This run uses the IHP SG13G2 PDK with a modified .lib file. The gates' delay, capacitance and power values were changed, so the results differ from those of the original IHP SG13G2. The other PDK files (.lef, .gds, wire RC) are unchanged.

--- config.mk ---
export PLATFORM = ihp-sg13g2
export DESIGN_NAME = mel_frame_sequencer_flat
export DESIGN_NICKNAME = d
export VERILOG_FILES = /design/src/rtl/mel_frame_sequencer_if.sv /design/src/rtl/mel_frame_sequencer.sv /design/src/flat_wrapper.sv
export SDC_FILE = /design/constraint.sdc
export NUM_CORES = 1
export LEC_CHECK = 0
export ABC_AREA = 1
export BUFFER_PORTS_ARGS = -buffer_cell sg13g2_buf_1
export CORE_MARGIN = 35
export CORE_UTILIZATION = 37
export CTS_CLUSTER_SIZE = 6
export DETAILED_ROUTE_END_ITERATION = 16
export LIB_FILES = /design/modified/sg13g2_stdcell_typ_1p20V_25C.lib
export RECOVER_POWER = 50
export SLEW_MARGIN = 25
export SYNTH_ARGS = -nofsm -noshare
export SYNTH_HDL_FRONTEND = slang
export SYNTH_SLANG_ARGS = --single-unit
--- constraint.sdc ---
create_clock -name clk -period 2.7 [get_ports clk]
set_input_delay 0.54 -clock clk [delete_from_list [all_inputs] [get_ports clk]]
set_output_delay 0.54 -clock clk [all_outputs]
set_load 0.01 [all_outputs]
--- src/rtl/mel_frame_sequencer_if.sv ---
// Stream bundle between the mel frame sequencer and its neighbours: the
//   upstream power-spectrum bin stream (ps_*) and the downstream energy
//   stream (out_*), both valid/ready.
// Ports (signals): ps_valid/ps_ready/ps_data/ps_last - spectrum bins in;
//   out_valid/out_ready/out_data/out_idx/out_last - mel energies out.
// master: spectrum source + energy sink side. slave: the sequencer.
interface mel_frame_sequencer_if #(
  parameter int INPUT_WIDTH  = 32,
  parameter int OUTPUT_WIDTH = 8,
  parameter int NF_LOG2      = 6
);
  logic                    ps_valid;
  logic                    ps_ready;
  logic [INPUT_WIDTH-1:0]  ps_data;
  logic                    ps_last;
  logic                    out_valid;
  logic                    out_ready;
  logic [OUTPUT_WIDTH-1:0] out_data;
  logic [NF_LOG2-1:0]      out_idx;
  logic                    out_last;

  modport master (
    output ps_valid, ps_data, ps_last, out_ready,
    input  ps_ready, out_valid, out_data, out_idx, out_last
  );

  modport slave (
    input  ps_valid, ps_data, ps_last, out_ready,
    output ps_ready, out_valid, out_data, out_idx, out_last
  );
endinterface

--- src/rtl/mel_frame_sequencer.sv ---
// Frame controller for the mel filterbank: load NRFFT bins, start mel, capture
//   NUM_FILTERS energies, stream them out. mel_start one cycle after last bin.
// Backpressure: ps_ready only in LOAD; DRAIN holds data/index while out_ready=0.
// Ports: clk/rst (sync, active-high); strm_io = upstream bin + downstream
//   energy streams; mel_* = spectrum-buffer writes, start pulse and energy
//   return from the mel block; frame_err_o one-cycle error pulse; busy_o high
//   outside LOAD; frame_cnt_o counts completed frames (wraps).
module mel_frame_sequencer #(
  parameter int NUM_FILTERS  = 40,
  parameter int NRFFT        = 257,
  parameter int NRFFT_LOG2   = $clog2(NRFFT),
  parameter int NF_LOG2      = $clog2(NUM_FILTERS),
  parameter int INPUT_WIDTH  = 32,
  parameter int OUTPUT_WIDTH = 8,
  parameter int TIMEOUT      = 16384,
  parameter int FCNT_WIDTH   = 16
) (
  input  logic                    clk,
  input  logic                    rst,
  mel_frame_sequencer_if.slave    strm_io,
  output logic                    mel_in_valid_o,
  output logic [NRFFT_LOG2-1:0]   mel_ptr_o,
  output logic [INPUT_WIDTH-1:0]  mel_data_o,
  output logic                    mel_start_o,
  input  logic                    mel_valid_i,
  input  logic [NF_LOG2-1:0]      mel_prt_i,
  input  logic [OUTPUT_WIDTH-1:0] mel_value_i,
  input  logic                    mel_done_i,
  output logic                    frame_err_o,
  output logic                    busy_o,
  output logic [FCNT_WIDTH-1:0]   frame_cnt_o
);

  // Capture counter is one bit wider than the filter index so that a count
  // of exactly NUM_FILTERS is representable even for power-of-two sizes.
  localparam int CAP_W = NF_LOG2 + 1;
  localparam int WD_W  = $clog2(TIMEOUT + 1);

  localparam logic [NRFFT_LOG2-1:0] LAST_BIN = NRFFT_LOG2'(NRFFT - 1);
  localparam logic [CAP_W-1:0]      NF_CAP   = CAP_W'(NUM_FILTERS);
  localparam logic [NF_LOG2-1:0]    LAST_IDX = NF_LOG2'(NUM_FILTERS - 1);
  localparam logic [WD_W-1:0]       WD_LAST  = WD_W'(TIMEOUT - 1);

  typedef enum logic [1:0] {LOAD, START, RUN, DRAIN} state_t;

  state_t                  state_q;
  logic [NRFFT_LOG2-1:0]   bin_cnt_q;
  logic [CAP_W-1:0]        cap_q;
  logic [CAP_W-1:0]        cap_d;
  logic [WD_W-1:0]         wd_q;
  logic [NF_LOG2-1:0]      rd_idx_q;
  logic [FCNT_WIDTH-1:0]   frame_cnt_q;
  logic                    ps_ready_q;
  logic                    mel_start_q;
  logic                    out_valid_q;
  logic                    busy_q;
  logic                    frame_err_q;
  logic                    done_prev_q;
  logic [OUTPUT_WIDTH-1:0] ebuf_q [NUM_FILTERS];

  logic ps_fire;
  logic out_fire;
  logic mel_capture;
  logic done_rise;

  // ps_ready_q is only ever high in LOAD, so a fire implies LOAD.
  assign ps_fire     = ps_ready_q & strm_io.ps_valid;
  assign out_fire    = out_valid_q & strm_io.out_ready;
  assign mel_capture = (state_q == RUN) & mel_valid_i &
                       ({1'b0, mel_prt_i} < NF_CAP);
  // A done level held across several cycles must only be acted on once.
  assign done_rise   = mel_done_i & ~done_prev_q;

  // Capture count including a capture in the current cycle; saturates so
  // duplicate energies can never wrap back to a "complete" count.
  always_comb begin
    cap_d = cap_q;
    if (mel_capture && (cap_q != '1)) begin
      cap_d = cap_q + 1'b1;
    end
  end

  always_ff @(posedge clk) begin
    if (rst) begin
      state_q     <= LOAD;
      bin_cnt_q   <= '0;
      cap_q       <= '0;
      wd_q        <= '0;
      rd_idx_q    <= '0;
      frame_cnt_q <= '0;
      ps_ready_q  <= 1'b0;
      mel_start_q <= 1'b0;
      out_valid_q <= 1'b0;
      busy_q      <= 1'b0;
      frame_err_q <= 1'b0;
      done_prev_q <= 1'b0;
    end else begin
      done_prev_q <= mel_done_i;
      frame_err_q <= 1'b0;
      mel_start_q <= 1'b0;
      case (state_q)
        LOAD: begin
          ps_ready_q <= 1'b1;
          busy_q     <= 1'b0;
          if (ps_fire) begin
            if (bin_cnt_q == LAST_BIN) begin
              // Full-length frame: a missing last flag is reported but the
              // frame is still processed.
              bin_cnt_q   <= '0;
              state_q     <= START;
              ps_ready_q  <= 1'b0;
              busy_q      <= 1'b1;
              mel_start_q <= 1'b1;
              frame_err_q <= ~strm_io.ps_last;
            end else if (strm_io.ps_last) begin
              // Short frame: discard it and wait for a fresh one.
              bin_cnt_q   <= '0;
              frame_err_q <= 1'b1;
            end else begin
              bin_cnt_q <= bin_cnt_q + 1'b1;
            end
          end
        end
        START: begin
          cap_q   <= '0;
          wd_q    <= '0;
          state_q <= RUN;
        end
        RUN: begin
          cap_q <= cap_d;
          wd_q  <= wd_q + 1'b1;
          if (done_rise) begin
            if (cap_d == NF_CAP) begin
              state_q     <= DRAIN;
              out_valid_q <= 1'b1;
            end else begin
              frame_err_q <= 1'b1;
              state_q     <= LOAD;
              ps_ready_q  <= 1'b1;
              busy_q      <= 1'b0;
            end
          end else if (wd_q == WD_LAST) begin
            frame_err_q <= 1'b1;
            state_q     <= LOAD;
            ps_ready_q  <= 1'b1;
            busy_q      <= 1'b0;
          end
        end
        DRAIN: begin
          if (out_fire) begin
            if (rd_idx_q == LAST_IDX) begin
              // Ready goes high with the state change so the next frame's
              // first bin can be taken in the following cycle.
              rd_idx_q    <= '0;
              out_valid_q <= 1'b0;
              state_q     <= LOAD;
              ps_ready_q  <= 1'b1;
              busy_q      <= 1'b0;
              frame_cnt_q <= frame_cnt_q + 1'b1;
            end else begin
              rd_idx_q <= rd_idx_q + 1'b1;
            end
          end
        end
        default: state_q <= LOAD;
      endcase
    end
  end

  // Energy buffer: contents are don't-care after reset, so no reset here.
  always_ff @(posedge clk) begin
    if (mel_capture) begin
      ebuf_q[mel_prt_i] <= mel_value_i;
    end
  end

  assign strm_io.ps_ready  = ps_ready_q;
  assign mel_in_valid_o    = ps_fire;
  assign mel_ptr_o         = bin_cnt_q;
  assign mel_data_o        = strm_io.ps_data;
  assign mel_start_o       = mel_start_q;
  assign strm_io.out_valid = out_valid_q;
  assign strm_io.out_data  = ebuf_q[rd_idx_q];
  assign strm_io.out_idx   = rd_idx_q;
  assign strm_io.out_last  = out_valid_q & (rd_idx_q == LAST_IDX);
  assign frame_err_o       = frame_err_q;
  assign busy_o            = busy_q;
  assign frame_cnt_o       = frame_cnt_q;

endmodule

--- src/flat_wrapper.sv ---
// flat-port wrapper written by rule: the top's interface ports become plain ports
module mel_frame_sequencer_flat 
#(
  parameter int NUM_FILTERS  = 40,
  parameter int NRFFT        = 257,
  parameter int NRFFT_LOG2   = $clog2(NRFFT),
  parameter int NF_LOG2      = $clog2(NUM_FILTERS),
  parameter int INPUT_WIDTH  = 32,
  parameter int OUTPUT_WIDTH = 8,
  parameter int TIMEOUT      = 16384,
  parameter int FCNT_WIDTH   = 16
)
  (clk, rst, mel_in_valid_o, mel_ptr_o, mel_data_o, mel_start_o, mel_valid_i, mel_prt_i, mel_value_i, mel_done_i, frame_err_o, busy_o, frame_cnt_o, strm_io_ps_valid, strm_io_ps_data, strm_io_ps_last, strm_io_out_ready, strm_io_ps_ready, strm_io_out_valid, strm_io_out_data, strm_io_out_idx, strm_io_out_last);
  mel_frame_sequencer_if #(.INPUT_WIDTH(INPUT_WIDTH), .OUTPUT_WIDTH(OUTPUT_WIDTH), .NF_LOG2(NF_LOG2)) strm_io_i ();
  input  logic clk;
  input  logic rst;
  output logic mel_in_valid_o;
  output logic [NRFFT_LOG2-1:0] mel_ptr_o;
  output logic [INPUT_WIDTH-1:0] mel_data_o;
  output logic mel_start_o;
  input  logic mel_valid_i;
  input  logic [NF_LOG2-1:0] mel_prt_i;
  input  logic [OUTPUT_WIDTH-1:0] mel_value_i;
  input  logic mel_done_i;
  output logic frame_err_o;
  output logic busy_o;
  output logic [FCNT_WIDTH-1:0] frame_cnt_o;
  input wire logic [$bits(strm_io_i.ps_valid)-1:0] strm_io_ps_valid;
  input wire logic [$bits(strm_io_i.ps_data)-1:0] strm_io_ps_data;
  input wire logic [$bits(strm_io_i.ps_last)-1:0] strm_io_ps_last;
  input wire logic [$bits(strm_io_i.out_ready)-1:0] strm_io_out_ready;
  output wire logic [$bits(strm_io_i.ps_ready)-1:0] strm_io_ps_ready;
  output wire logic [$bits(strm_io_i.out_valid)-1:0] strm_io_out_valid;
  output wire logic [$bits(strm_io_i.out_data)-1:0] strm_io_out_data;
  output wire logic [$bits(strm_io_i.out_idx)-1:0] strm_io_out_idx;
  output wire logic [$bits(strm_io_i.out_last)-1:0] strm_io_out_last;
  assign strm_io_i.ps_valid = strm_io_ps_valid;
  assign strm_io_i.ps_data = strm_io_ps_data;
  assign strm_io_i.ps_last = strm_io_ps_last;
  assign strm_io_i.out_ready = strm_io_out_ready;
  assign strm_io_ps_ready = strm_io_i.ps_ready;
  assign strm_io_out_valid = strm_io_i.out_valid;
  assign strm_io_out_data = strm_io_i.out_data;
  assign strm_io_out_idx = strm_io_i.out_idx;
  assign strm_io_out_last = strm_io_i.out_last;
  mel_frame_sequencer #(.NUM_FILTERS(NUM_FILTERS), .NRFFT(NRFFT), .NRFFT_LOG2(NRFFT_LOG2), .NF_LOG2(NF_LOG2), .INPUT_WIDTH(INPUT_WIDTH), .OUTPUT_WIDTH(OUTPUT_WIDTH), .TIMEOUT(TIMEOUT), .FCNT_WIDTH(FCNT_WIDTH)) u_core (.clk(clk), .rst(rst), .strm_io(strm_io_i), .mel_in_valid_o(mel_in_valid_o), .mel_ptr_o(mel_ptr_o), .mel_data_o(mel_data_o), .mel_start_o(mel_start_o), .mel_valid_i(mel_valid_i), .mel_prt_i(mel_prt_i), .mel_value_i(mel_value_i), .mel_done_i(mel_done_i), .frame_err_o(frame_err_o), .busy_o(busy_o), .frame_cnt_o(frame_cnt_o));
endmodule
--- ihp-sg13g2_excerpts/config.mk ---
# Some lines of ihp-sg13g2/config.mk
# A value set with ?= is a default, which the design's own settings replace.
export DONT_USE_CELLS += \
sg13g2_lgcp_1 \
sg13g2_sighold \
sg13g2_slgcp_1 \
sg13g2_dfrbp_2
export MIN_ROUTING_LAYER    ?= Metal2
export MAX_ROUTING_LAYER    ?= Metal5
--- ihp-sg13g2_excerpts/tech.lef ---
# Some lines of ihp-sg13g2/lef/sg13g2_tech.lef
LAYER Metal2
  TYPE ROUTING ;
  DIRECTION VERTICAL ;
  PITCH 0.48 ;
  WIDTH 0.20 ;
END Metal2
LAYER Metal3
  TYPE ROUTING ;
  DIRECTION HORIZONTAL ;
  PITCH 0.42 ;
  WIDTH 0.20 ;
END Metal3
LAYER Metal4
  TYPE ROUTING ;
  DIRECTION VERTICAL ;
  PITCH 0.48 ;
  WIDTH 0.20 ;
END Metal4
LAYER Metal5
  TYPE ROUTING ;
  DIRECTION HORIZONTAL ;
  PITCH 0.42 ;
  WIDTH 0.20 ;
END Metal5
# Some lines of ihp-sg13g2/lef/sg13g2_stdcell.lef
SITE CoreSite
  CLASS CORE ;
  SIZE 0.48 BY 3.78 ;
END CoreSite
--- ihp-sg13g2_excerpts/setRC.tcl ---
# Some lines of ihp-sg13g2/setRC.tcl
# kohm/um and pF/um, for estimates until the routed wires are extracted.
set_layer_rc -layer Metal2 -resistance 2.53519E-03 -capacitance 1.69121E-04
set_layer_rc -layer Metal3 -resistance 1.54329E-03 -capacitance 1.82832E-04
set_layer_rc -layer Metal4 -resistance 6.31424E-04 -capacitance 1.66454E-04
set_layer_rc -layer Metal5 -resistance 6.84051E-04 -capacitance 8.57431E-05
set_wire_rc -signal -resistance 2.07259E-03 -capacitance 1.73072E-04
set_wire_rc -clock -resistance 2.48603E-03 -capacitance 1.44812E-04
--- ihp-sg13g2_excerpts/modified/cells.lib ---
/* Modified .lib (not the original IHP SG13G2 values) */
/* An excerpt, not the whole library; the values are the modified ones that the flow read. It holds,
   for a selection of cell families, the type with the most instances after synthesis of run 1. Some
   cells of the worst setup path after synthesis of run 1 are included. Delay tables are given for
   some arcs of that path, cut to the rows and columns near its slews and loads. Where several
   tables fit an arc's edges, the slowest sets its delay; tables that set no delay on this path are
   left out. Further tables are examples, with their first few index points only. Everything else is
   left out. */
/* /design/modified/sg13g2_stdcell_typ_1p20V_25C.lib (modified) */
library (sg13g2_stdcell_typ_1p20V_25C) {
  delay_model : table_lookup;
  capacitive_load_unit (1,pf);
  leakage_power_unit : "1pW";
  time_unit : "1ns";
  voltage_unit : "1V";
  nom_voltage : 1.2;
  power_lut_template (POWER_7x7ds1) {
    variable_1 : input_transition_time;
    variable_2 : total_output_net_capacitance;
  }
  lu_table_template (TIMING_DELAY_7x7ds1) {
    variable_1 : input_net_transition;
    variable_2 : total_output_net_capacitance;
  }
  power_lut_template (passive_POWER_7x1ds1) {
    variable_1 : input_transition_time;
  }
  cell (sg13g2_a21oi_1) {
    area : 9.072;
    cell_leakage_power : 130.504;
    pin (Y) {
      direction : "output";
      function : "!((A1*A2)+B1)";
    }
    pin (A1) {
      direction : "input";
      capacitance : 0.00301392;
      rise_capacitance : 0.00298592;
      fall_capacitance : 0.00304192;
    }
    pin (A2) {
      direction : "input";
      capacitance : 0.00304949;
      rise_capacitance : 0.00309582;
      fall_capacitance : 0.00300316;
    }
    pin (B1) {
      direction : "input";
      capacitance : 0.00287829;
      rise_capacitance : 0.0029488;
      fall_capacitance : 0.00280779;
    }
  }
  cell (sg13g2_a22oi_1) {
    area : 10.8486;
    pin (Y) {
      direction : "output";
      function : "!((A1*A2)+(B1*B2))";
      timing () {
        related_pin : "B2";
        timing_sense : negative_unate;
        timing_type : combinational;
        when : "(A1 * !A2)";
        cell_fall (TIMING_DELAY_7x7ds1) {
          index_1 ("0.0966, 0.174");
          index_2 ("0.001, 0.0234");
          values ( \
            "0.0730174, 0.207911", \
            "0.0904981, 0.251963" \
          );
        }
      }
    }
    pin (A1) {
      direction : "input";
      capacitance : 0.00310361;
      rise_capacitance : 0.00308057;
      fall_capacitance : 0.00312665;
    }
    pin (A2) {
      direction : "input";
      capacitance : 0.00309569;
      rise_capacitance : 0.00314706;
      fall_capacitance : 0.00304433;
    }
    pin (B1) {
      direction : "input";
      capacitance : 0.00303787;
      rise_capacitance : 0.00317505;
      fall_capacitance : 0.0029007;
    }
    pin (B2) {
      direction : "input";
      capacitance : 0.00301539;
      rise_capacitance : 0.00307879;
      fall_capacitance : 0.002952;
    }
  }
  cell (sg13g2_and3_1) {
    area : 12.7008;
    cell_leakage_power : 174.528;
    pin (X) {
      direction : "output";
      function : "(A*B*C)";
      timing () {
        related_pin : "A";
        timing_sense : positive_unate;
        timing_type : combinational;
        cell_rise (TIMING_DELAY_7x7ds1) {
          index_1 ("0.0186, 0.0966, 0.174");
          index_2 ("0.001, 0.0234, 0.039");
          values ( \
            "0.141144, 0.259848, 0.328869", \
            "0.191069, 0.310574, 0.380048", \
            "0.227413, 0.349328, 0.418837" \
          );
        }
      }
    }
    pin (A) {
      direction : "input";
      capacitance : 0.00235822;
      rise_capacitance : 0.0023516;
      fall_capacitance : 0.00236483;
    }
    pin (B) {
      direction : "input";
      capacitance : 0.0023384;
      rise_capacitance : 0.00237757;
      fall_capacitance : 0.00229923;
    }
    pin (C) {
      direction : "input";
      capacitance : 0.00234591;
      rise_capacitance : 0.00239625;
      fall_capacitance : 0.00229557;
    }
  }
  cell (sg13g2_buf_1) {
    area : 7.2576;
    cell_leakage_power : 153.341;
    pin (X) {
      direction : "output";
      function : "A";
      timing () {
        related_pin : "A";
        timing_sense : positive_unate;
        timing_type : combinational;
        cell_rise (TIMING_DELAY_7x7ds1) {
          index_1 ("0.0186, 0.0966, 0.174");
          index_2 ("0.001, 0.0234, 0.039");
          values ( \
            "0.0581501, 0.134919, 0.185902", \
            "0.0970799, 0.174597, 0.225664", \
            "0.121432, 0.199811, 0.250781" \
          );
        }
      }
    }
    pin (A) {
      direction : "input";
      capacitance : 0.00244446;
      rise_capacitance : 0.00247615;
      fall_capacitance : 0.00241277;
    }
  }
  cell (sg13g2_buf_2) {
    area : 9.072;
    pin (X) {
      direction : "output";
      function : "A";
      timing () {
        related_pin : "A";
        timing_sense : positive_unate;
        timing_type : combinational;
        cell_rise (TIMING_DELAY_7x7ds1) {
          index_1 ("0.0966, 0.174");
          index_2 ("0.001, 0.0468, 0.078");
          values ( \
            "0.109405, 0.192726, 0.243875", \
            "0.137748, 0.222802, 0.274029" \
          );
        }
      }
    }
    pin (A) {
      direction : "input";
      capacitance : 0.0028288;
      rise_capacitance : 0.00287604;
      fall_capacitance : 0.00278156;
    }
  }
  cell (sg13g2_dfrbpq_1) {
    area : 48.9888;
    cell_leakage_power : 684.091;
    pin (Q) {
      direction : "output";
      function : "IQ";
      timing () {
        related_pin : "CLK";
        timing_sense : non_unate;
        timing_type : rising_edge;
        cell_rise (TIMING_DELAY_7x7ds1) {
          index_1 ("0.0186, 0.0966, 0.174");
          index_2 ("0.001, 0.0234, 0.039");
          values ( \
            "0.254789, 0.361136, 0.431741", \
            "0.316029, 0.423314, 0.494108", \
            "0.35787, 0.464957, 0.535734" \
          );
        }
      }
    }
    pin (CLK) {
      direction : "input";
      capacitance : 0.00340671;
      rise_capacitance : 0.0036523;
      fall_capacitance : 0.00312018;
      internal_power () {
        rise_power (passive_POWER_7x1ds1) {
          index_1 ("0.0186, 0.0966");
          values ( \
            "0.00751182, 0.00724914" \
          );
        }
      }
    }
    pin (D) {
      direction : "input";
      capacitance : 0.00174613;
      rise_capacitance : 0.00173372;
      fall_capacitance : 0.00175856;
    }
    pin (RESET_B) {
      direction : "input";
      capacitance : 0.00625659;
      rise_capacitance : 0.00626881;
      fall_capacitance : 0.00624641;
    }
    ff (IQ,IQN) {
      clear : "RESET_B'";
      clocked_on : "CLK";
      next_state : "D";
    }
  }
  cell (sg13g2_inv_1) {
    area : 5.4432;
    cell_leakage_power : 80.6441;
    pin (Y) {
      direction : "output";
      function : "!(A)";
      timing () {
        related_pin : "A";
        timing_sense : negative_unate;
        timing_type : combinational;
        cell_rise (TIMING_DELAY_7x7ds1) {
          index_1 ("0.0186, 0.0966, 0.174");
          index_2 ("0.001, 0.0234, 0.039");
          values ( \
            "0.0238551, 0.0984804, 0.148639", \
            "0.0462067, 0.14776, 0.199917", \
            "0.0573728, 0.186795, 0.245035" \
          );
        }
      }
    }
    pin (A) {
      direction : "input";
      capacitance : 0.00324022;
      rise_capacitance : 0.0032987;
      fall_capacitance : 0.00318175;
    }
  }
  cell (sg13g2_mux2_1) {
    area : 18.144;
    cell_leakage_power : 433.557;
    pin (X) {
      direction : "output";
      function : "(!S*A0)+(S*A1)";
      timing () {
        related_pin : "A1";
        timing_sense : positive_unate;
        timing_type : combinational;
        cell_fall (TIMING_DELAY_7x7ds1) {
          index_1 ("0.0186, 0.0966");
          index_2 ("0.001, 0.0234");
          values ( \
            "0.138701, 0.245628", \
            "0.184005, 0.292345" \
          );
        }
      }
    }
    pin (A0) {
      direction : "input";
      capacitance : 0.00286397;
      rise_capacitance : 0.0029077;
      fall_capacitance : 0.00282022;
    }
    pin (A1) {
      direction : "input";
      capacitance : 0.00297115;
      rise_capacitance : 0.00301471;
      fall_capacitance : 0.00292759;
    }
    pin (S) {
      direction : "input";
      capacitance : 0.00520182;
      rise_capacitance : 0.00524949;
      fall_capacitance : 0.00515415;
    }
  }
  cell (sg13g2_nand2_1) {
    area : 7.2576;
    cell_leakage_power : 127.556;
    pin (Y) {
      direction : "output";
      function : "!(A*B)";
      timing () {
        related_pin : "A";
        timing_sense : negative_unate;
        timing_type : combinational;
        cell_fall (TIMING_DELAY_7x7ds1) {
          index_1 ("0.0966, 0.174");
          index_2 ("0.001, 0.0234, 0.039");
          values ( \
            "0.066164, 0.206999, 0.287721", \
            "0.0822159, 0.251497, 0.337737" \
          );
        }
      }
      internal_power () {
        related_pin : "B";
        rise_power (POWER_7x7ds1) {
          index_1 ("0.0186, 0.0966, 0.174");
          index_2 ("0.001, 0.0234");
          values ( \
            "0.00164961, 0.00177438", \
            "0.0015206, 0.00165926", \
            "0.00161898, 0.00160711" \
          );
        }
      }
    }
    pin (A) {
      direction : "input";
      capacitance : 0.00282821;
      rise_capacitance : 0.00286909;
      fall_capacitance : 0.00278734;
    }
    pin (B) {
      direction : "input";
      capacitance : 0.00291856;
      rise_capacitance : 0.00303411;
      fall_capacitance : 0.002803;
    }
  }
  cell (sg13g2_nor2_1) {
    area : 7.2576;
    cell_leakage_power : 68.8265;
    pin (Y) {
      direction : "output";
      function : "!(A+B)";
      timing () {
        related_pin : "A";
        timing_sense : negative_unate;
        timing_type : combinational;
        cell_rise (TIMING_DELAY_7x7ds1) {
          index_1 ("0.0186, 0.0966");
          index_2 ("0.001, 0.0234, 0.039");
          values ( \
            "0.0469816, 0.193667, 0.29422", \
            "0.0734839, 0.228525, 0.329416" \
          );
        }
      }
    }
    pin (A) {
      direction : "input";
      capacitance : 0.00322312;
      rise_capacitance : 0.00319291;
      fall_capacitance : 0.00325333;
    }
    pin (B) {
      direction : "input";
      capacitance : 0.0030942;
      rise_capacitance : 0.00317234;
      fall_capacitance : 0.00301606;
    }
  }
  cell (sg13g2_o21ai_1) {
    area : 9.072;
    cell_leakage_power : 117.775;
    pin (Y) {
      direction : "output";
      function : "!((A1+A2)*B1)";
      timing () {
        related_pin : "B1";
        timing_sense : negative_unate;
        timing_type : combinational;
        when : "(!A1 * A2)";
        cell_rise (TIMING_DELAY_7x7ds1) {
          index_1 ("0.0186, 0.0966");
          index_2 ("0.001, 0.0234");
          values ( \
            "0.0435108, 0.172413", \
            "0.0829867, 0.244445" \
          );
        }
      }
      internal_power () {
        related_pin : "B1";
        rise_power (POWER_7x7ds1) {
          index_1 ("0.0186, 0.0966");
          index_2 ("0.001, 0.0234");
          values ( \
            "0.00115651, 0.00150723", \
            "0.00105178, 0.00134604" \
          );
        }
      }
    }
    pin (A1) {
      direction : "input";
      capacitance : 0.00377614;
      rise_capacitance : 0.00387988;
      fall_capacitance : 0.00367239;
    }
    pin (A2) {
      direction : "input";
      capacitance : 0.00374147;
      rise_capacitance : 0.00395084;
      fall_capacitance : 0.0035321;
    }
    pin (B1) {
      direction : "input";
      capacitance : 0.00359479;
      rise_capacitance : 0.00369557;
      fall_capacitance : 0.003494;
    }
  }
  cell (sg13g2_or2_1) {
    area : 9.072;
    cell_leakage_power : 205.662;
    pin (X) {
      direction : "output";
      function : "(A+B)";
      timing () {
        related_pin : "A";
        timing_sense : positive_unate;
        timing_type : combinational;
        cell_rise (TIMING_DELAY_7x7ds1) {
          index_1 ("0.0186, 0.0966, 0.174");
          index_2 ("0.001, 0.0234");
          values ( \
            "0.0518574, 0.112554", \
            "0.086048, 0.147226", \
            "0.108097, 0.170075" \
          );
        }
      }
    }
    pin (A) {
      direction : "input";
      capacitance : 0.00303656;
      rise_capacitance : 0.00302494;
      fall_capacitance : 0.00304817;
    }
    pin (B) {
      direction : "input";
      capacitance : 0.00282546;
      rise_capacitance : 0.00288922;
      fall_capacitance : 0.00276168;
    }
  }
  cell (sg13g2_tiehi) {
    area : 7.2576;
    cell_leakage_power : 93.4864;
    pin (L_HI) {
      direction : "output";
      function : "1";
    }
  }
  cell (sg13g2_xnor2_1) {
    area : 14.5152;
    cell_leakage_power : 239.563;
    pin (Y) {
      direction : "output";
      function : "!(A^B)";
      timing () {
        related_pin : "A";
        timing_sense : non_unate;
        timing_type : combinational;
        cell_rise (TIMING_DELAY_7x7ds1) {
          index_1 ("0.0186, 0.0966, 0.174");
          index_2 ("0.001, 0.0234, 0.039");
          values ( \
            "0.0527642, 0.180823, 0.268057", \
            "0.0794797, 0.212026, 0.299613", \
            "0.0960758, 0.238976, 0.32732" \
          );
        }
      }
    }
    pin (A) {
      direction : "input";
      capacitance : 0.00601532;
      rise_capacitance : 0.00605083;
      fall_capacitance : 0.0059798;
    }
    pin (B) {
      direction : "input";
      capacitance : 0.00544449;
      rise_capacitance : 0.00546728;
      fall_capacitance : 0.0054217;
    }
  }
}
(results with the modified .lib)
; ---- Word level (Yosys, flattened, before mapping)
; Memories as Yosys holds them, arrays and structs flattened. A register that Yosys moved wholly into a read port is not among the register bits.
; Cells that the tools add are included.
[word_totals]
register_bits = 61
ram_bits = 320
in_bits = 53
output_inout_bits = 78
wordCells = 100
memories = 1
[memory_table]
columns = name, depth, width, rd, rd_ports_with_merged_regs, wr, line
row1 = u_core.ebuf_q, 40, 8, 1, 1, 1, mel_frame_sequencer.sv:59  ; logic [OUTPUT_WIDTH-1:0] ebuf_q [NUM_FILTERS];
[op_classes]
add_sub_neg = 5
order_cmp = 1
n_eq_ne = 16
mux = 44
bitwise_logic = 9
reduce_logical = 12
[op_table]
columns = cell, count
row1 = 15-bit case mux with 2 select lines, 1
row2 = 1-bit two-way mux, 24
row3 = 6-bit two-way mux, 3
row4 = 9-bit two-way mux, 2
row5 = "16-bit by 1-bit adder with 16-bit output, second input constant", 1
row6 = "15-bit by 1-bit adder with 15-bit output, second input constant", 1
row7 = "15-bit by 14-bit equality test with 1-bit output, second input constant", 1
row8 = 5-bit AND reduction, 3
row9 = 2-bit two-way mux, 7
row10 = 7-bit case mux with 2 select lines, 1
row11 = "9-bit by 1-bit adder with 9-bit output, second input constant", 1
row12 = "9-bit equality test, second input constant", 1
row13 = "2-bit by 1-bit inequality test with 1-bit output, second input constant", 4
row14 = 2-bit case mux with 4 select lines, 1
row15 = "7-bit by 1-bit adder with 7-bit output, second input constant", 1
row16 = "7-bit by 6-bit equality test with 1-bit output, second input constant", 1
row17 = 7-bit two-way mux, 1
row18 = "7-bit inequality test, second input constant", 1
row19 = "6-bit by 1-bit adder with 6-bit output, second input constant", 1
row20 = 1-bit AND, 6
row21 = "6-bit equality test, second input constant", 1
row22 = "6-bit < comparator, second input constant", 1
row23 = 1-bit case mux with 3 select lines, 2
row24 = "2-bit equality test, second input constant", 2
row25 = 13 further kinds, 19

; ---- Depth between registers and ports, before layout
; Gate-level depths: netlist of run 1.
[depth]
ltp_word = 9
ltp_mapped = 18
ltp_nobuf = 16

; ---- Least setup slack after synthesis of run 1
; Ideal clock, no wire load.
[synth_timing]
path_kind = register -> output
from = reg with a tool-made name
to = out strm_io_out_data[3]
arrival_ps = 1645
setup_slack_ps = 515
stages_incl_launch_ff = 10
path_buffers = 4
path_cell_list = dfrbpq_1 > buf_1 > buf_2 > buf_1 > buf_1 > nand2_1 > o21ai_1 > a22oi_1 > mux2_1 > o21ai_1
[synth_rtl]
columns = item, line
row1 = to (decl), flat_wrapper.sv:34  ; output wire logic [$bits(strm_io_i.out_data)-1:0] strm_io_out_data;

; ---- Use of the excerpt's cells after synthesis of run 1
[synth_cell_usage]
columns = cell, count, total_area_um2
row1 = dfrbpq_1, 387, 18958.7
row2 = nand2_1, 378, 2743.4
row3 = o21ai_1, 336, 3048.2
row4 = a21oi_1, 245, 2222.6
row5 = nor2_1, 217, 1574.9
row6 = buf_1, 182, 1320.9
row7 = inv_1, 175, 952.6
row8 = a22oi_1, 44, 477.3
row9 = buf_2, 43, 390.1
row10 = xnor2_1, 13, 188.7
row11 = mux2_1, 11, 199.6
row12 = and3_1, 2, 25.4
row13 = or2_1, 1, 9.1
row14 = tiehi, 1, 7.3
row15 = other types (18), 239, 2347.8
row16 = total, 2274, 34466.5

; ---- Slew, load and delay along the worst setup path after synthesis of run 1
; Ideal clock, no wire load.
[synth_path_start]
path_kind = register -> output
launch_clock_arrival_ns = 0.0000
[synth_arcs]
columns = cell, pins, edge_in_out, input_slew_ns, load_cap_pF, cell_delay_ns, t_out_ns
row1 = dfrbpq_1, CLK->Q, rise->rise, 0.0000, 0.0025, 0.2472, 0.2472
row2 = buf_1, A->X, rise->rise, 0.0372, 0.0190, 0.1291, 0.3763
row3 = buf_2, A->X, rise->rise, 0.1009, 0.0357, 0.1742, 0.5505
row4 = buf_1, A->X, rise->rise, 0.0981, 0.0294, 0.1948, 0.7453
row5 = buf_1, A->X, rise->rise, 0.1500, 0.0309, 0.2166, 0.9619
row6 = nand2_1, A->Y, rise->fall, 0.1576, 0.0035, 0.0970, 1.0589
row7 = o21ai_1, B1->Y, fall->rise, 0.0712, 0.0031, 0.0841, 1.1430
row8 = a22oi_1, B2->Y, rise->fall, 0.1185, 0.0029, 0.0902, 1.2332
row9 = mux2_1, A1->X, fall->fall, 0.0772, 0.0035, 0.1849, 1.4182
row10 = o21ai_1, A2->Y, fall->rise, 0.0543, 0.0100, 0.2266, 1.6448
[synth_capture]
arrival_ns = 1.6448
required_ns = 2.1600
setup_slack_ns = 0.5152

(results with the modified .lib)
==> qor.txt, run 1 <==
Post-layout power: 12.20 mW
CTS Root Cell: buf_16
Routed len/inst: 27.28 um
Detailed-route wire length: 79650 um
Leakage power: 5143 nW
Max-fanout violation count: 1
Worst hold path class: in -> reg
Worst slew pin tran: 0.5114 ns
CP Capture Point: strm_io_out_data[0]
Mapped Cells: 2274
Critical Path RT: 2.16 ns
CTS sink cnt: 387
Commonest non-fill, non-tap cell in the layout: tiehi
Complex-gate fraction of the synthesized area: 17.08%
Status: complete, but fails checks
Number of max-cap violations: 0
Worst Reg2Reg Path Length in Cells: 16
Distinct cells, synth: 32
CTS tree: built
Antenna diodes: 0
Clk pwr share: 49.5%
Delay-heaviest family, CP: compound AO/OA/AOI/OAI gates
Unrepaired setup endpoints after global routing: true
Area of the core: 92170 um^2
Gpl congestion: 0.4976
Final setup viols: 8
Well Taps: 0
Final worst setup slack: -0.3307 ns
Worst R2R Setup Slack: 0.07 ns
Crit Path Max Fanout: 8
Most frequent cells in the layout: tiehi, dfrbpq_1, nand2_1, o21ai_1, buf_1
Worst rel slew slack: 79.60%
First-pass GRT wire length: 119900 um
Largest net degree at the start of global routing: 17
VDD IR max: 5801 uV
Crit path DAT: 2.49 ns
Area leader, netlist: dfrbpq_1
Sw frac: 23.86%
Width of the die: 375.2 um
Avg Inst Size Synth: 15.16 um^2
DP Wirelength: 61060 um
Main combinational cell family by area after synthesis: simple AND/OR/NAND/NOR gates
Drt via density: 5.788
Syn Std Cell Area: 34470 um^2
Reg2reg end: u_core.frame_cnt_o[10]
Final Max Tran Viols: 0
Seq/Total Area, Yosys: 55.01%
Cell Chain, Critical Path: buf_2 -> buf_8 -> buf_4 -> mux2_1 -> o21ai_1 -> a21oi_1 -> o21ai_1 -> a21oi_1 -> nand2_2 -> nand2_1 -> buf_2
Worst Path Buf+Inv: 4
PwrDens: 280.5 nW/um^2
Clock skew: 0.02317 ns
Clock tree buffer depth: 3
Fmax: 330.0 MHz
Die area: 140800 um^2
Initial DRC count: 908
Post-DRT Antenna Nets: 0
Yosys reg bits: 387
Failing checks: max-fanout violations, negative setup slack
FF-to-FF Start: u_core.state_q[0]
CP max stage cell: dfrbpq_2
Vias in the first global route: 16823
Max H-tree Level: 4
Share of cells above drive strength 1: 7.603%
Overall routing resource usage: 7.212%
Antenna violations before repair: 0
Residual DRC: 0
Simple-Gate Fraction of Synth Area: 18.70%
DR pass1 iterations: 5
Row count: 80
CP peak stage delay: 0.36 ns
Util after Layout: 47.18%
Final Cycle Share: 112.2%
Register share of total power: 45.3%
P&R area growth vs syn: 26.17%
Critical path endpoint category: output pin
Total grt overflow: 0
Final hold vios: 0
Hold_buf cts: 0
Xor/xnor share of the synthesized area: 0.5896%
Sw Pwr: 2.911 mW
Stages on worst setup path: 11
CP Launch Type: register
Synthesis Warnings: 1
Fin nets: 2959
Initial Util: 37.40%
Fin crit period: 3.031 ns
TritonCTS Buffers: 82
Post-synthesis mux area share: 0.5791%
Port Buffer Count: 66
Most area-consuming cells after synthesis: dfrbpq_1, o21ai_1, nand2_1
Io pins: 131
Die height: 375.2 um
Clock latency on the worst-skew pair: 0.41 ns
Synth top area share: 55.01%
Critical path class: reg -> out
Logic pwr share: 5.2%
Worst-path clk slew: 0.03 ns
Total number of vias: 16900
Internal power: 9.283 mW
## worst min-delay path: stages
cell    delay, ns
buf_1        0.06
inv_1        0.07
nor2_1       0.05
## sequential cells by signal, indices dropped and copies added, names as in the netlist, named ones only
name,flops
u_core.busy_o,1
u_core.cap_q,7
u_core.done_prev_q,1
u_core.ebuf_q,320
u_core.frame_cnt_o,16
u_core.frame_err_o,1
u_core.mel_ptr_o,9
u_core.mel_start_o,1
u_core.state_q,2
u_core.strm_io.out_idx,6
u_core.strm_io.out_valid,1
u_core.strm_io.ps_ready,1
u_core.wd_q,15
## worst min-delay path by stage
stage               slack (ns)           start  depth (start not counted)                   end
floorplan                 0.41  u_core.wd_q[6]                          1        u_core.wd_q[6]
global placement          0.42  u_core.wd_q[6]                          1        u_core.wd_q[6]
detailed placement        0.44  u_core.wd_q[6]                          1        u_core.wd_q[6]
CTS                       0.31      mel_done_i                          3    u_core.done_prev_q
global route              0.35  mel_value_i[5]                          3  u_core.ebuf_q[10][5]
finish                    0.38      mel_done_i                          3    u_core.done_prev_q
## synth_stat cells, drive strengths merged
master	count
nor4	4
dfrbpq	387
tiehi	1
nand3b	1
nand3	59
a221oi	6
nor2b	18
buf	230
a22oi	44
inv	175
xor2	1
mux2	11
o21ai	336
and2	2
nor2	221
or2	1
a21o	3
nand2	386
nand2b	45
nand4	3
nor3	79
xnor2	13
and3	2
a21oi	246
## power groups by stage
stage	Sequential, mW	Clock [mW]	Combinational [mW]
global route	5.54	6.33	0.732
global placement	5.56	0	0.609
finish	5.52	6.04	0.640
CTS	5.52	6.08	0.635
floorplan	5.53	0	0.452
detailed placement	5.57	0	0.628
## per-layer routing
| layer | track usage (%) | up-vias | wire length (um) |
|---|---|---|---|
| Metal1 | - | 8634 | - |
| Metal2 | 17.27 | 7750 | 40300 |
| Metal3 | 11.75 | 512 | 35490 |
| Metal4 | 0.3783 | 4 | 3807 |
| Metal5 | 0 | - | 49 |
## per-stage QoR
step | hold WS, ns | area, um^2 | instances | worst slack (ns) | setup TNS [ns]
4_1_cts | 0.3060 | 43290 | 2916 | -0.3332 | -2.222
3_5_place_dp | 0.4378 | 38610 | 2811 | 0.007659 | 0
6_report | 0.3802 | 43490 | 2920 | -0.3307 | -1.860
3_3_place_gp | 0.4242 | 38610 | 2811 | 0.05251 | 0
5_1_grt | 0.3462 | 43490 | 2920 | -0.4647 | -5.541
2_1_floorplan | 0.4053 | 37270 | 2660 | 0.5152 | 0
## area by class of cell
cell class / instances / area (um^2)
multi-input combinational: 1481 / 12770
tie: 387 / 2809
fill: 5370 / 48680
sequential: 387 / 18960
inverter: 175 / 958.0
timing repair buffer: 392 / 3567
clock buffer: 98 / 4424
## kinds of logic (layout without fill, tap and decap cells)
| group | count (synthesis) | after routing |
|---|---|---|
| multiplexers | 11 | 11 |
| other | 1 | 387 |
| AND/OR/NAND/NOR | 821 | 821 |
| flip-flops | 387 | 387 |
| XOR/XNOR | 14 | 14 |
| buffers and inverters | 405 | 665 |
| AO/OA/AOI/OAI | 635 | 635 |
## repair_timing
item,CTS,global route
hold endpoints to repair,0,0
setup buffers,7,5
endpoints found under the setup margin,8,21
resized for setup,48,38
pin swaps,16,23
(Power assumes the default switching activity.)
==> run 2: changes to the inputs <==
==> constraint.sdc (replaced) <==
create_clock -name clk -period 2.7 [get_ports clk]
set_input_delay 0.135 -clock clk [delete_from_list [all_inputs] [get_ports clk]]
set_output_delay 0.135 -clock clk [all_outputs]
set_load 0.01 [all_outputs]
(results with the modified .lib)
==> qor.txt, run 2 (synthesis gave the netlist of run 1 again) <==
Status: complete, but fails checks
Failing checks: max-fanout violations
Util after Layout: 46.91%
Placed insts: 2786
Width of the die: 375.2 um
Metal3 routed WL: 35530 um
CTS Root Cell: buf_16
Post-DRT Antenna Nets: 0
CP Launch Type: register
Initial Util: 37.40%
Critical path endpoint category: output pin
Fin nets: 2935
Clock latency on the worst-skew pair: 0.40 ns
CTS tree: built
Crit Path Max Fanout: 8
Die height: 375.2 um
Fmax: 374.3 MHz
Routed len/inst: 27.54 um
Total number of vias: 16943
Worst slew pin tran: 0.5948 ns
DP Wirelength: 61040 um
Share of cells above drive strength 1: 7.735%
Post-Route Setup TNS: 0 ns
Residual DRC: 0
Unrepaired setup endpoints after global routing: true
Max-fanout violation count: 1
Placed Instance Area: 38210 um^2
FF-to-FF Start: u_core.state_q[0]
P&R area growth vs syn: 25.44%
Critical path class: reg -> out
First-pass GRT wire length: 120300 um
Design Area, Final: 43240 um^2
Io pins: 131
Largest net degree at the start of global routing: 17
Most frequent cells in the layout: tiehi, dfrbpq_1, nand2_1, o21ai_1, buf_1
Metal2 WL: 40160 um
Clock tree buffer depth: 3
Max reg flops: 320
Antenna diodes: 0
CTS sink cnt: 387
Total grt overflow: 0
Antenna violations before repair: 0
Area of the core: 92170 um^2
Commonest non-fill, non-tap cell in the layout: tiehi
Row count: 80
Hold Path Stages: 2
WL Metal4: 3914 um
Port Buffer Count: 66
TritonCTS Buffers: 82
Worst hold path class: in -> reg
Drt via density: 5.850
Final hold vios: 0
Final Cycle Share: 98.94%
DR pass1 iterations: 5
Max H-tree Level: 4
VDD IR max: 4548 uV
Final cell count without fillers: 2896
Final setup viols: 0
Vias in the first global route: 16815
Hold path startpoint: rst
Post-layout power: 12.21 mW
Final Max Tran Viols: 0
Most flops, register: u_core.ebuf_q
Worst rel slew slack: 76.28%
Crit path DAT: 2.54 ns
Overall routing resource usage: 7.241%
Leakage power: 5159 nW
Die area: 140800 um^2
PwrDens: 282.3 nW/um^2
Fin crit period: 2.671 ns
Detailed-route wire length: 79760 um
Clock skew: 0.009795 ns
Worst Reg2Reg Path Length in Cells: 15
Well Taps: 0
Gpl congestion: 0.4940
Critical Path RT: 2.57 ns
Worst-path clk slew: 0.03 ns
Number of max-cap violations: 0
Initial DRC count: 1043
==> run 2: changes by cell type in the layout (fill, tap and decap cells not counted), sizes merged <==
| cell | previous run | this run |
|---|---|---|
| buf | 490 | 463 |
| dlygate4sd3 | 0 | 3 |
==> run 2: worst max-delay path: stages, from the launching register on <==
cell	delay, ns
dfrbpq_2	0.37
buf_8	0.15
buf_2	0.15
nor2_1	0.08
nor3_1	0.18
nor2_1	0.09
o21ai_1	0.15
nand3_1	0.18
nand3_1	0.15
nand3_1	0.20
o21ai_1	0.24
buf_2	0.20
==> run 2: path summary, 6_finish.rpt <==
check,end,slack [ns]
setup / recovery,strm_io_out_data[3],0.03
hold / removal,u_core.strm_io.out_idx[0],0.07
setup reg to reg,u_core.frame_cnt_o[9],0.14
hold reg to reg,u_core.ebuf_q[33][3],0.45
==> run 2: cell type report <==
cell class	count	area, um^2
clock buffer	98	4424
fill	5411	48930
inverter	175	961.6
multi-input combinational	1481	12790
sequential	387	18960
tie	387	2809
timing repair buffer	368	3288
==> run 2: metal layers <==
layer	up-vias	GRT usage (%)	share of wire, %
Metal3	618	11.92	45
Metal2	7724	17.32	50
Metal5	-	0	0.20
Metal4	23	0.2463	4.9
Metal1	8578	-	-
==> run 2: repair_timing <==
| action | 4_1_cts | 5_1_grt |
|---|---|---|
| hold buffers | 3 | 0 |
| endpoints found under the hold margin | 5 | 0 |
| setup endpoints to repair | 8 | 15 |
| gates resized for setup | 55 | 58 |
| pin swaps | 18 | 38 |
| setup buffers | 1 | 8 |
==> run 2: per-stage QoR <==
| step | hold WS (ns) | worst slack (ns) |
|---|---|---|
| finish | 0.07000 | 0.02859 |
| global route | 0.01798 | -0.1829 |
| CTS | 0.002820 | -0.02073 |
| detailed placement | 0.2700 | 0.0007623 |
| global placement | 0.2700 | 0.2257 |
| floorplan | 0.2796 | 0.6681 |
==> run 2: report_power, final <==
group	internal [mW]	switching, mW
Sequential	5.42	0.101
Combinational	0.148	0.487
Clock	3.71	2.33
Total	9.28	2.92
==> run 3: changes to the inputs <==
--- a/config.mk
+++ b/config.mk
@@ -11,8 +11,11 @@
 export CORE_UTILIZATION = 37
 export CTS_CLUSTER_SIZE = 6
 export DETAILED_ROUTE_END_ITERATION = 16
+export HOLD_SLACK_MARGIN = 0.03
 export LIB_FILES = /design/modified/sg13g2_stdcell_typ_1p20V_25C.lib
 export RECOVER_POWER = 50
+export SETUP_SLACK_MARGIN = 0.15
+export SKIP_LAST_GASP = 1
 export SLEW_MARGIN = 25
 export SYNTH_ARGS = -nofsm -noshare
 export SYNTH_HDL_FRONTEND = slang
(results with the modified .lib)
==> qor.txt, run 3 (synthesis gave the netlist of run 1 again) <==
Detailed-route wire length: 80140 um
Failing checks: max-fanout violations
Critical Path RT: 2.57 ns
Multi-input combinational cell area: 12800 um^2
Residual DRC: 0
Leakage power: 5145 nW
Clock skew: 0.01167 ns
Sw Pwr: 2.926 mW
Area of the core: 92170 um^2
Logic pwr share: 5.3%
Routed len/inst: 27.56 um
CP max stage cell: dfrbpq_2
Number of max-cap violations: 0
Most frequent cells in the layout: tiehi, dfrbpq_1, nand2_1, o21ai_1, buf_1
Well Taps: 0
DP Wirelength: 61040 um
Status: complete, but fails checks
Register share of total power: 45.2%
VDD IR max: 5005 uV
Io pins: 131
Final setup viols: 0
Drt via density: 5.834
Max H-tree Level: 4
Vias in the first global route: 16850
Antenna diodes: 0
Largest net degree at the start of global routing: 17
Fmax: 375.7 MHz
CP Launch Type: register
Worst slew pin tran: 0.5930 ns
Sw frac: 23.95%
Crit path DAT: 2.53 ns
Width of the die: 375.2 um
Cell Chain, Critical Path: buf_8 -> buf_2 -> buf_4 -> buf_2 -> buf_2 -> nand2_1 -> o21ai_1 -> a22oi_1 -> mux2_1 -> o21ai_1 -> buf_2
Die height: 375.2 um
Initial Util: 37.40%
Worst rel slew slack: 76.35%
Post-Route Setup TNS: 0 ns
Overall routing resource usage: 7.258%
CTS sink cnt: 387
Worst hold path class: in -> reg
TritonCTS Buffers: 82
Internal power: 9.286 mW
Final Max Tran Viols: 0
Max-fanout violation count: 1
Filler Cells Inserted: 5408
Final hold vios: 0
PwrDens: 281.6 nW/um^2
Crit Path Max Fanout: 8
Total number of vias: 16966
DR pass1 iterations: 5
Clock tree buffer depth: 3
Commonest non-fill, non-tap cell in the layout: tiehi
Clock latency on the worst-skew pair: 0.40 ns
Port Buffer Count: 66
Most flops, register: u_core.ebuf_q
Clk pwr share: 49.5%
Initial DRC count: 1030
CTS tree: built
Gpl congestion: 0.4940
Critical path class: reg -> out
P&R area growth vs syn: 25.89%
Final Cycle Share: 98.59%
Die area: 140800 um^2
CP most frequent cell: buf_2
Worst-path clk slew: 0.03 ns
Share of cells above drive strength 1: 8.012%
Unrepaired setup endpoints after global routing: true
Fin nets: 2947
Critical path endpoint category: output pin
Post-DRT Antenna Nets: 0
Register Area: 18960 um^2
Row count: 80
First-pass GRT wire length: 120600 um
Post-layout power: 12.22 mW
Worst R2R Setup Slack: 0.05 ns
Fin crit period: 2.662 ns
CTS Root Cell: buf_16
Total grt overflow: 0
Max reg flops: 320
CP peak stage delay: 0.38 ns
Antenna violations before repair: 0
-- run 3: area by class of cell --
type	instances	area share, %
Clock buffer	98	10.19
Inverter	175	2.220
Multi-Input combinational cell	1481	29.50
Sequential cell	387	43.70
Tie cell	387	6.473
Timing Repair Buffer	380	7.903
-- run 3: routing by layer --
layer   track usage [%]  wire, um  share of wire [%]  up-vias
Metal1                -         -                  -     8607
Metal2            17.38     40100                 50     7747
Metal3            11.93     35700                 45      600
Metal4           0.2522      4259                5.3       12
Metal5                0        76              0.095        -
-- run 3: per-stage QoR --
stage                     setup WS, ns  cells  cell area (um^2)  util [%]  hold slack (ns)
after floorplan                 0.6681   2660             37270         -           0.2796
after global placement          0.2257   2785             38210     41.45           0.2700
after detailed placement     0.0007623   2786             38210     41.46           0.2700
after CTS                      0.01321   2895             43170     46.83          0.03020
after global routing           -0.1976   2908             43390     47.08          0.05187
final                          0.03817   2908             43390     47.08          0.08908
-- run 3: power by group through the flow --
stage / sequential (mW) / clock, mW / combinational (mW)
2_1_floorplan: 5.53 / 0 / 0.452
3_3_place_gp: 5.56 / 0 / 0.597
3_5_place_dp: 5.57 / 0 / 0.613
4_1_cts: 5.52 / 6.07 / 0.624
5_1_grt: 5.54 / 6.32 / 0.737
6_report: 5.53 / 6.04 / 0.645
-- run 3: repair_timing --
item / in CTS / in global routing
hold endpoints to repair: 10 / 0
setup buffers: 7 / 13
setup endpoints to repair: 9 / 147
gates resized for setup: 94 / 32
hold buffers: 4 / 0
pin swaps: 35 / 30
-- run 3: worst paths after layout --
check,startpoint,endpoint,depth (start not counted)
min reg2reg,u_core.ebuf_q[33][3],u_core.ebuf_q[33][3],2
max reg2reg,u_core.state_q[0],u_core.strm_io.out_valid,15
max,register,strm_io_out_data[5],11
min,mel_value_i[6],u_core.ebuf_q[1][6],3
-- run 3: worst max-delay path: cells and delay by family, from the launching register on --
family / cells / cell delay [ns]
compound gates: 3 / 0.44
buf+inv: 6 / 1.00
flops: 1 / 0.38
mux: 1 / 0.23
simple gates: 1 / 0.08
